File: src/rtl/uart_tx_pkg.sv
// -----------------------------------------------------------------------------
// uart_tx_pkg
// Frame and state definitions shared by the UART transmitter and the matching
// receiver. Changing OVERSAMPLE here changes both ends together, so the
// transmitter and receiver always use the same clk cycles per bit.
// Contents:
//   state_e      - IDLE/START/DATA/STOP state encodings
//   OVERSAMPLE   - clk cycles per UART bit (16)
//   DATA_BITS    - data bits per frame (8), sent LSB first
//   STOP_BITS    - stop bits per frame (1)
//   CNT_W/IDX_W  - widths of the bit-period counter and the bit index
//   CNT_LAST/IDX_LAST - terminal values of those two counters
// -----------------------------------------------------------------------------
package uart_tx_pkg;

  localparam int OVERSAMPLE   = 16;
  localparam int DATA_BITS    = 8;
  localparam int STOP_BITS    = 1;
  localparam int FRAME_CYCLES = OVERSAMPLE * (1 + DATA_BITS + STOP_BITS);

  localparam int CNT_W = $clog2(OVERSAMPLE);
  localparam int IDX_W = $clog2(DATA_BITS);

  localparam logic [CNT_W-1:0] CNT_LAST = CNT_W'(OVERSAMPLE - 1);
  localparam logic [IDX_W-1:0] IDX_LAST = IDX_W'(DATA_BITS - 1);

  typedef enum logic [1:0] {
    ST_IDLE  = 2'd0,
    ST_START = 2'd1,
    ST_DATA  = 2'd2,
    ST_STOP  = 2'd3
  } state_e;

endpackage

File: src/rtl/uart_tx.sv
// -----------------------------------------------------------------------------
// uart_tx
// 8N1 UART transmitter with a 16x oversampled bit period. A byte is accepted on
// a rising edge where tx_valid && tx_ready; the frame (start, 8 data bits LSB
// first, 1 stop bit) then takes exactly 160 cycles, after which the block is
// back in IDLE and done pulses for one cycle. tx_valid while busy is ignored.
// Ports:
//   clk      - system clock, rising edge
//   rst      - asynchronous active-high reset; aborts any frame in flight
//   data_in  - byte to send, sampled only on the accept edge
//   tx_valid - upstream has a byte for us
//   tx_ready - high exactly in IDLE (combinational from state)
//   tx       - serial line, registered, idles high
//   busy     - high whenever not IDLE
//   done     - registered one-cycle pulse after the stop bit completes
// -----------------------------------------------------------------------------
module uart_tx
  import uart_tx_pkg::*;
(
  input  logic       clk,
  input  logic       rst,
  input  logic [7:0] data_in,
  input  logic       tx_valid,
  output logic       tx_ready,
  output logic       tx,
  output logic       busy,
  output logic       done
);

  state_e           state_q, state_d;
  logic [CNT_W-1:0] cnt_q, cnt_d;
  logic [IDX_W-1:0] idx_q, idx_d;
  logic [7:0]       shreg_q, shreg_d;
  logic             tx_q, tx_d;
  logic             done_q, done_d;

  logic accept;
  logic cnt_last;
  logic idx_last;

  assign accept   = tx_valid && tx_ready;
  assign cnt_last = (cnt_q == CNT_LAST);
  assign idx_last = (idx_q == IDX_LAST);

  // ---------------------------------------------------------------------------
  // State and datapath registers
  // ---------------------------------------------------------------------------
  always_ff @(posedge clk or posedge rst) begin
    if (rst) begin
      state_q <= ST_IDLE;
      cnt_q   <= '0;
      idx_q   <= '0;
      shreg_q <= '0;
      tx_q    <= 1'b1;
      done_q  <= 1'b0;
    end else begin
      state_q <= state_d;
      cnt_q   <= cnt_d;
      idx_q   <= idx_d;
      shreg_q <= shreg_d;
      tx_q    <= tx_d;
      done_q  <= done_d;
    end
  end

  // ---------------------------------------------------------------------------
  // Next-state logic
  // ---------------------------------------------------------------------------
  always_comb begin
    state_d = state_q;
    unique case (state_q)
      ST_IDLE:  if (accept)               state_d = ST_START;
      ST_START: if (cnt_last)             state_d = ST_DATA;
      ST_DATA:  if (cnt_last && idx_last) state_d = ST_STOP;
      ST_STOP:  if (cnt_last)             state_d = ST_IDLE;
      default:                            state_d = ST_IDLE;
    endcase
  end

  // ---------------------------------------------------------------------------
  // Outputs decoded from state
  // ---------------------------------------------------------------------------
  always_comb begin
    tx_ready = (state_q == ST_IDLE);
    busy     = (state_q != ST_IDLE);
  end

  assign tx   = tx_q;
  assign done = done_q;

  // ---------------------------------------------------------------------------
  // Datapath: bit-period counter, bit index, shift register, line level.
  // tx_d is always the level for the *next* bit period, so the line changes on
  // the same edge as the state and never passes through combinational logic.
  // ---------------------------------------------------------------------------
  always_comb begin
    cnt_d   = cnt_q;
    idx_d   = idx_q;
    shreg_d = shreg_q;
    tx_d    = tx_q;
    done_d  = 1'b0;
    unique case (state_q)
      ST_IDLE: begin
        tx_d = 1'b1;
        if (accept) begin
          shreg_d = data_in;
          cnt_d   = '0;
          idx_d   = '0;
          tx_d    = 1'b0;
        end
      end
      ST_START: begin
        cnt_d = cnt_q + 1'b1;
        if (cnt_last) begin
          cnt_d = '0;
          tx_d  = shreg_q[0];
        end
      end
      ST_DATA: begin
        cnt_d = cnt_q + 1'b1;
        if (cnt_last) begin
          cnt_d = '0;
          if (!idx_last) begin
            idx_d   = idx_q + 1'b1;
            // Bit 0 of the shift register is the bit currently on the line,
            // so the next one to drive is bit 1 before the shift lands.
            shreg_d = {1'b0, shreg_q[7:1]};
            tx_d    = shreg_q[1];
          end else begin
            tx_d = 1'b1;
          end
        end
      end
      ST_STOP: begin
        cnt_d = cnt_q + 1'b1;
        tx_d  = 1'b1;
        if (cnt_last) begin
          cnt_d  = '0;
          done_d = 1'b1;
        end
      end
      default: begin
        cnt_d   = '0;
        idx_d   = '0;
        shreg_d = '0;
        tx_d    = 1'b1;
      end
    endcase
  end

endmodule

File: config.mk
export PLATFORM = ihp-sg13g2
export DESIGN_NAME = uart_tx
export DESIGN_NICKNAME = d
export VERILOG_FILES = /design/src/rtl/uart_tx_pkg.sv /design/src/rtl/uart_tx.sv
export SDC_FILE = /design/constraint.sdc
export NUM_CORES = 1
export LEC_CHECK = 0
export ABC_AREA = 1
export BUFFER_PORTS_ARGS = -buffer_cell sg13g2_buf_2
export CAP_MARGIN = 0
export CORE_UTILIZATION = 30
export CTS_CLUSTER_SIZE = 6
export DETAILED_ROUTE_END_ITERATION = 8
export HOLD_SLACK_MARGIN = 0.15
export PLACE_DENSITY_LB_ADDON = 0.08
export SLEW_MARGIN = 30
export SYNTH_ARGS = -nofsm -noshare
export SYNTH_HDL_FRONTEND = slang
export SYNTH_SLANG_ARGS = --single-unit
export TNS_END_PERCENT = 5
File: constraint.sdc
create_clock -name clk -period 2.3 [get_ports clk]
set_clock_uncertainty 0.05 [all_clocks]
set_input_delay 0 -clock clk [delete_from_list [all_inputs] [get_ports clk]]
set_output_delay 0 -clock clk [all_outputs]
set_load 0.02 [all_outputs]
File: ihp-sg13g2_excerpts/config.mk
# Some lines of ihp-sg13g2/config.mk
# The design's config.mk overrides what is set with ?=.
export DONT_USE_CELLS += \
sg13g2_lgcp_1 \
sg13g2_sighold \
sg13g2_slgcp_1 \
sg13g2_dfrbp_2
export MIN_ROUTING_LAYER    ?= Metal2
export MAX_ROUTING_LAYER    ?= Metal5
File: ihp-sg13g2_excerpts/tech.lef
# Some lines of ihp-sg13g2/lef/sg13g2_tech.lef
LAYER Metal2
  TYPE ROUTING ;
  DIRECTION VERTICAL ;
  PITCH 0.48 ;
  WIDTH 0.20 ;
END Metal2
LAYER Metal3
  TYPE ROUTING ;
  DIRECTION HORIZONTAL ;
  PITCH 0.42 ;
  WIDTH 0.20 ;
END Metal3
LAYER Metal4
  TYPE ROUTING ;
  DIRECTION VERTICAL ;
  PITCH 0.48 ;
  WIDTH 0.20 ;
END Metal4
LAYER Metal5
  TYPE ROUTING ;
  DIRECTION HORIZONTAL ;
  PITCH 0.42 ;
  WIDTH 0.20 ;
END Metal5
# Some lines of ihp-sg13g2/lef/sg13g2_stdcell.lef
SITE CoreSite
  CLASS CORE ;
  SIZE 0.48 BY 3.78 ;
END CoreSite
File: ihp-sg13g2_excerpts/setRC.tcl
# Some lines of ihp-sg13g2/setRC.tcl
# Resistance in kohm and capacitance in pF, per um of wire. Final timing uses extracted values instead.
set_layer_rc -layer Metal2 -resistance 2.53519E-03 -capacitance 1.69121E-04
set_layer_rc -layer Metal3 -resistance 1.54329E-03 -capacitance 1.82832E-04
set_layer_rc -layer Metal4 -resistance 6.31424E-04 -capacitance 1.66454E-04
set_layer_rc -layer Metal5 -resistance 6.84051E-04 -capacitance 8.57431E-05
set_wire_rc -signal -resistance 2.07259E-03 -capacitance 1.73072E-04
set_wire_rc -clock -resistance 2.48603E-03 -capacitance 1.44812E-04
File: ihp-sg13g2_excerpts/cells.lib
/* An excerpt, not the whole library; the values are those that the flow read. It holds, for a
   selection of cell families, the type with the most instances after synthesis. Some cells of the
   worst setup path after layout are included. Delay tables are given for some arcs of that path,
   cut to the rows and columns near its slews and loads. Everything else is left out. */
/* ihp-sg13g2/lib/sg13g2_stdcell_typ_1p20V_25C.lib */
library (sg13g2_stdcell_typ_1p20V_25C) {
  delay_model : table_lookup;
  capacitive_load_unit (1,pf);
  leakage_power_unit : "1pW";
  time_unit : "1ns";
  voltage_unit : "1V";
  nom_temperature : 25;
  nom_voltage : 1.2;
  operating_conditions (sg13g2_stdcell_typ_1p20V_25C) {
    process : 1;
    temperature : 25;
    voltage : 1.2;
  }
  lu_table_template (TIMING_DELAY_7x7ds1) {
    variable_1 : input_net_transition;
    variable_2 : total_output_net_capacitance;
  }
  cell (sg13g2_a21oi_1) {
    area : 9.072;
    cell_leakage_power : 114.477;
    pin (Y) {
      direction : "output";
      function : "!((A1*A2)+B1)";
    }
    pin (A1) {
      direction : "input";
      capacitance : 0.00301392;
      rise_capacitance : 0.00298592;
      fall_capacitance : 0.00304192;
    }
    pin (A2) {
      direction : "input";
      capacitance : 0.00304949;
      rise_capacitance : 0.00309582;
      fall_capacitance : 0.00300316;
    }
    pin (B1) {
      direction : "input";
      capacitance : 0.00287829;
      rise_capacitance : 0.0029488;
      fall_capacitance : 0.00280779;
    }
  }
  cell (sg13g2_buf_1) {
    area : 7.2576;
    pin (X) {
      direction : "output";
      function : "A";
      timing () {
        related_pin : "A";
        timing_sense : positive_unate;
        timing_type : combinational;
        cell_rise (TIMING_DELAY_7x7ds1) {
          index_1 ("0.0186, 0.0966, 0.174");
          index_2 ("0.039, 0.0648");
          values ( \
            "0.158891, 0.230819", \
            "0.192875, 0.26469", \
            "0.214343, 0.286279" \
          );
        }
      }
    }
    pin (A) {
      direction : "input";
      capacitance : 0.00226339;
      rise_capacitance : 0.00229273;
      fall_capacitance : 0.00223405;
    }
  }
  cell (sg13g2_dfrbpq_1) {
    area : 48.9888;
    cell_leakage_power : 510.516;
    pin (Q) {
      direction : "output";
      function : "IQ";
      timing () {
        related_pin : "CLK";
        timing_sense : non_unate;
        timing_type : rising_edge;
        cell_fall (TIMING_DELAY_7x7ds1) {
          index_1 ("0.0186, 0.0966, 0.174");
          index_2 ("0.0234, 0.039, 0.0648");
          values ( \
            "0.209118, 0.243731, 0.300859", \
            "0.246853, 0.281603, 0.338701", \
            "0.272107, 0.306819, 0.363899" \
          );
        }
      }
    }
    pin (CLK) {
      direction : "input";
      capacitance : 0.00276968;
      rise_capacitance : 0.00296935;
      fall_capacitance : 0.00253673;
    }
    pin (D) {
      direction : "input";
      capacitance : 0.00141962;
      rise_capacitance : 0.00140953;
      fall_capacitance : 0.00142972;
    }
    pin (RESET_B) {
      direction : "input";
      capacitance : 0.00508666;
      rise_capacitance : 0.00509659;
      fall_capacitance : 0.00507838;
    }
    ff (IQ,IQN) {
      clear : "RESET_B'";
      clocked_on : "CLK";
      next_state : "D";
    }
  }
  cell (sg13g2_dlygate4sd3_1) {
    area : 16.3296;
    pin (X) {
      direction : "output";
      function : "A";
      timing () {
        related_pin : "A";
        timing_sense : positive_unate;
        timing_type : combinational;
        cell_fall (TIMING_DELAY_7x7ds1) {
          index_1 ("0.0186, 0.0966");
          index_2 ("0.001, 0.0234");
          values ( \
            "0.35893, 0.437052", \
            "0.402075, 0.480173" \
          );
        }
      }
    }
    pin (A) {
      direction : "input";
      capacitance : 0.00150175;
      rise_capacitance : 0.00148316;
      fall_capacitance : 0.00152035;
    }
  }
  cell (sg13g2_inv_1) {
    area : 5.4432;
    cell_leakage_power : 63.0032;
    pin (Y) {
      direction : "output";
      function : "!(A)";
    }
    pin (A) {
      direction : "input";
      capacitance : 0.00286745;
      rise_capacitance : 0.0029192;
      fall_capacitance : 0.00281571;
    }
  }
  cell (sg13g2_inv_4) {
    area : 10.8864;
    pin (Y) {
      direction : "output";
      function : "!(A)";
      timing () {
        related_pin : "A";
        timing_sense : negative_unate;
        timing_type : combinational;
        cell_rise (TIMING_DELAY_7x7ds1) {
          index_1 ("0.0966, 0.174, 0.3294");
          index_2 ("0.001, 0.0936, 0.156");
          values ( \
            "0.031066, 0.126824, 0.17191", \
            "0.0379709, 0.16034, 0.210845", \
            "0.0459545, 0.212193, 0.275806" \
          );
        }
      }
    }
    pin (A) {
      direction : "input";
      capacitance : 0.0112211;
      rise_capacitance : 0.0114223;
      fall_capacitance : 0.0110198;
    }
  }
  cell (sg13g2_nand2_1) {
    area : 7.2576;
    cell_leakage_power : 81.2456;
    pin (Y) {
      direction : "output";
      function : "!(A*B)";
      timing () {
        related_pin : "A";
        timing_sense : negative_unate;
        timing_type : combinational;
        cell_rise (TIMING_DELAY_7x7ds1) {
          index_1 ("0.0186, 0.0966");
          index_2 ("0.001, 0.0234");
          values ( \
            "0.022718, 0.0868603", \
            "0.0437056, 0.129513" \
          );
        }
      }
    }
    pin (A) {
      direction : "input";
      capacitance : 0.00288593;
      rise_capacitance : 0.00292764;
      fall_capacitance : 0.00284422;
    }
    pin (B) {
      direction : "input";
      capacitance : 0.00297812;
      rise_capacitance : 0.00309603;
      fall_capacitance : 0.0028602;
    }
  }
  cell (sg13g2_nand2_2) {
    area : 10.8864;
    pin (Y) {
      direction : "output";
      function : "!(A*B)";
      timing () {
        related_pin : "B";
        timing_sense : negative_unate;
        timing_type : combinational;
        cell_rise (TIMING_DELAY_7x7ds1) {
          index_1 ("0.0186, 0.0966");
          index_2 ("0.001, 0.0468, 0.078");
          values ( \
            "0.0246127, 0.0903247, 0.133784", \
            "0.0487727, 0.133504, 0.17829" \
          );
        }
      }
    }
    pin (A) {
      direction : "input";
      capacitance : 0.00559162;
      rise_capacitance : 0.00568422;
      fall_capacitance : 0.00549903;
    }
    pin (B) {
      direction : "input";
      capacitance : 0.00571313;
      rise_capacitance : 0.00595231;
      fall_capacitance : 0.00547395;
    }
  }
  cell (sg13g2_nor2_1) {
    area : 7.2576;
    cell_leakage_power : 82.9235;
    pin (Y) {
      direction : "output";
      function : "!(A+B)";
    }
    pin (A) {
      direction : "input";
      capacitance : 0.00304068;
      rise_capacitance : 0.00301218;
      fall_capacitance : 0.00306918;
    }
    pin (B) {
      direction : "input";
      capacitance : 0.00291906;
      rise_capacitance : 0.00299277;
      fall_capacitance : 0.00284534;
    }
  }
}
# The excerpt's cells in the synthesized netlist
# synth_cell_usage
cell	count	total_area_um2
nand2_1	33	239.5
nand2_2	27	293.9
dfrbpq_1	19	930.8
nor2_1	8	58.1
inv_1	8	43.5
a21oi_1	7	63.5
inv_4	2	21.8
other types (10)	31	315.7
all cells	135	1966.8

# Worst setup path after layout, arc by arc
# Extracted parasitics: loads include the wires, and delays are computed at the effective capacitance, not at the whole load.
# layout_path_start
kind	register to register
launch_clock_arrival_ns	0.1884
# layout_arcs
cell	pins	edges	wire_delay_in_ns	in_slew_ns	load_pF	cell_delay_ns	out_arrival_ns
dfrbpq_1	CLK to Q	rise to fall	0.0000	0.0411	0.0312	0.2370	0.4254
inv_4	A to Y	fall to rise	0.0004	0.1009	0.0154	0.0466	0.4724
nand2_2	A to Y	rise to fall	0.0001	0.0364	0.0362	0.1133	0.5857
inv_4	A to Y	fall to rise	0.0004	0.1257	0.0153	0.0499	0.6360
buf_1	A to X	rise to rise	0.0000	0.0397	0.0395	0.1690	0.8050
nand2_1	A to Y	rise to fall	0.0008	0.1660	0.0034	0.0784	0.8843
nand2_1	A to Y	fall to rise	0.0000	0.0565	0.0037	0.0419	0.9261
nand3_1	C to Y	rise to fall	0.0000	0.0350	0.0046	0.0848	1.0110
dlygate4sd3_1	A to X	fall to fall	0.0000	0.0691	0.0081	0.4115	1.4225
nand2_2	B to Y	fall to rise	0.0001	0.0511	0.0033	0.0384	1.4610
# layout_capture
arrival_ns	1.4610
required_ns	2.3268
slack_ns	0.8658

==> impl_results.md <==
* Net count of the mapped netlist at 146
* DR WL/cell at 19.6 um
* Number of setup buffers added after CTS at 0
* Highest clock rate at 0.697 GHz
* Ratio of cells with drive above 1 in the final layout at 29.7%
* Detailed placer's ending HPWL at 2580 um
* Initial antenna violation count at 0
* Static leakage at 262 nW
* Clock latency on the worst-skew pair at 0.19 ns
* Pwr Total at 1.40 mW
* Vias in the first global route at 963
* First-pass GRT wire length at 5690 um
* TritonCTS clock tree: done
* Biggest fanout along the worst timing path at 7
* Most common flop cell mapped by yosys: dfrbpq_1
* Area contributors post-synth: dfrbpq_1 47%, nand2_2 15%, nand2_1 12%
* Sort of element at the start of the critical path: flop
* Total DRC errors in the routed layout at 0
* Number of well-tap cells placed at 0
* Final worst path period need at 1.43 ns
* Max-fanout violation count at 0
* Number of nets in the final layout at 184
* Num ports at 15
* Required time at the endpoint of the critical path at 2.33 ns
* Maximum capacitance violations at 0
* Inserted Clock Buffers at 5
* Count of antenna-violating nets left after detailed routing at 0
* Number of rows created at floorplan at 21
* Most area-hungry cell type in the Yosys netlist: dfrbpq_1
* Most repeated cell in the gate-level netlist after synthesis: nand2_1
* Vias at 902
* Warnings from Yosys at 1
* Metal3 WL post-DR at 1550 um
* Setup_tns at 0 ns
* Per-cell via count in the routed design at 5.24
* Routed WL at 3370 um
* Metal4 wire len at 31 um
* Port bufs at 14
* Area of the mapped netlist at 1970 um2
* Die X-Extent at 116 um
* Top cell type's share of synthesized area at 47.3%
* Peak supply drop at 3.16 mV
* Number of slew-limit violations in the final report at 0
* Critical path arrival at 1.46 ns
* Final-report hold violation count at 0
* Placeable Area at 6400 um2
* Result of the run: complete, no violations
* Clock tree root driver cell: buf_4
* Largest net degree at the start of global routing at 9
* Die outline area at 13,400 um2
* Detailed router's first-iteration violation count at 19
* Total setup violations reported at the end of the flow at 0
* Routed length on Metal2 at 1800 um
* Post-layout utilization of the core at 37.3%
* CTS H-tree depth at 2
* Path type of the worst setup path: reg2reg
* Slew margin rel. at 90.9%
* Setup repair after global routing missed its margin: no
* Commonest cells in the synthesized netlist: 33 x nand2_1, 27 x nand2_2, 19 x dfrbpq_1, 16 x nand3_1
* Endpoint type of the worst setup path: flop
* Synth-to-Final Area Change at 21.3%
* Overflow after GRT at 0
* Vert. Die Dim at 116 um
* Final-layout fill cell count at 427
* GRT Total Usage at 3.83%
* Number of synthesized register bits at 19
* Total iterations of the first detailed-routing run at 4
* Worst-margin pin slew at 0.229 ns
* Path type of the worst min-delay path: reg2reg
* Tcrit/Tclk final at 62.4%
* Power density cells at 585 nW/um2
* Antenna diode instance count at 0
* Placer's final routability congestion estimate at 0.466
* Maximum clock path buffer count at 2
* # clock sinks at 19
* Initial Utilization at 30.7%
* Distinct cells, synth at 17
* Sequential element share of the synthesized area at 47.3%
* Mean cell area of the mapped netlist at 14.6 um2
* Post-Synthesis Cells at 135
* Clock edge transition at the registers on the reported setup and hold paths at 0.04 ns
## registers in the layout, indices dropped and copies added (netlist names)
signal and count:
state_q 2, shreg_q 8, tx 1, cnt_q 4
idx_q 3, done 1
## power by group
group / switching [mW] / internal (mW)
clock network: 0.0771 / 0.0812
registers: 0.0686 / 0.645
logic: 0.308 / 0.215
total: 0.454 / 0.941
## stage by stage
step | setup slack [ns] | cells | cell area, um2 | hold slack (ns)
after floorplan | 1.37 | 135 | 1970 | 0.0645
after global routing | 0.766 | 172 | 2390 | 0.253
after global placement | 1.14 | 152 | 2080 | 0.173
final | 0.866 | 172 | 2390 | 0.240
after detailed placement | 1.13 | 152 | 2080 | 0.174
after CTS | 0.878 | 172 | 2390 | 0.244
## worst max-delay path, cell delays in order (launching register included)
cell and delay [ns]:
dfrbpq_1 0.24, inv_4 0.05, nand2_2 0.11, inv_4 0.05, buf_1 0.17, nand2_1 0.08, nand2_1 0.04, nand3_1 0.08
dlygate4sd3_1 0.41, nand2_2 0.04
## area by class of cell
cell class              count  area [um2]  area share (%)
inverters                  11        72.6            3.04
repair buffers             35         406            17.0
flip-flops and latches     19         931            39.0
multi-input cells         101         898            37.6
clock inverters             1        5.44           0.228
clock buffers               5        72.6            3.04
## cell usage in the layout (no fill, tap or decap), drive strengths merged
cell	netlist	routed
nand2	60	60
buf	4	26
dfrbpq	19	19
nand3	16	16
dlygate4sd3	0	14
inv	11	12
nor2	9	9
a21oi	7	7
nor3	3	3
o21ai	2	2
nor2b	2	2
nand2b	2	2
## path summary, 6_finish.rpt
path,startpoint,endpoint,slack [ns],cells after the start
min in group asynchronous,rst,shreg_q[4]$_DFFE_PP0P_,0.43,3
min,cnt_q[3]$_DFFE_PP0P_,cnt_q[3]$_DFFE_PP0P_,0.24,2
max,state_q[0]$_DFFE_PP0P_,shreg_q[2]$_DFFE_PP0P_,0.87,9
max in group asynchronous,rst,cnt_q[0]$_DFFE_PP0P_,1.48,4
min reg2reg,cnt_q[3]$_DFFE_PP0P_,cnt_q[3]$_DFFE_PP0P_,0.24,2
max reg2reg,state_q[0]$_DFFE_PP0P_,shreg_q[2]$_DFFE_PP0P_,0.87,9
## cell families (layout without fill, tap and decap cells)
logic type / after synthesis / after routing / synth area share, %
AND/OR/NAND/NOR: 92 / 92 / 41.5
flip-flops: 19 / 19 / 47.3
buffers and inverters: 15 / 52 / 7.01
AO/OA/AOI/OAI: 9 / 9 / 4.15
## what timing repair did
action                                 CTS  global route
hold buffers                            14             0
resized for setup                        0             0
endpoints found under the hold margin   15             0
## metal layers
metal	share of wire (%)	global-route usage, %	vias to the layer above
Metal1	-	-	513
Metal3	46	6.40	8
Metal5	0	0	-
Metal4	0.92	0	0
Metal2	53	9.27	381
Power figures use the tool's default switching activity.
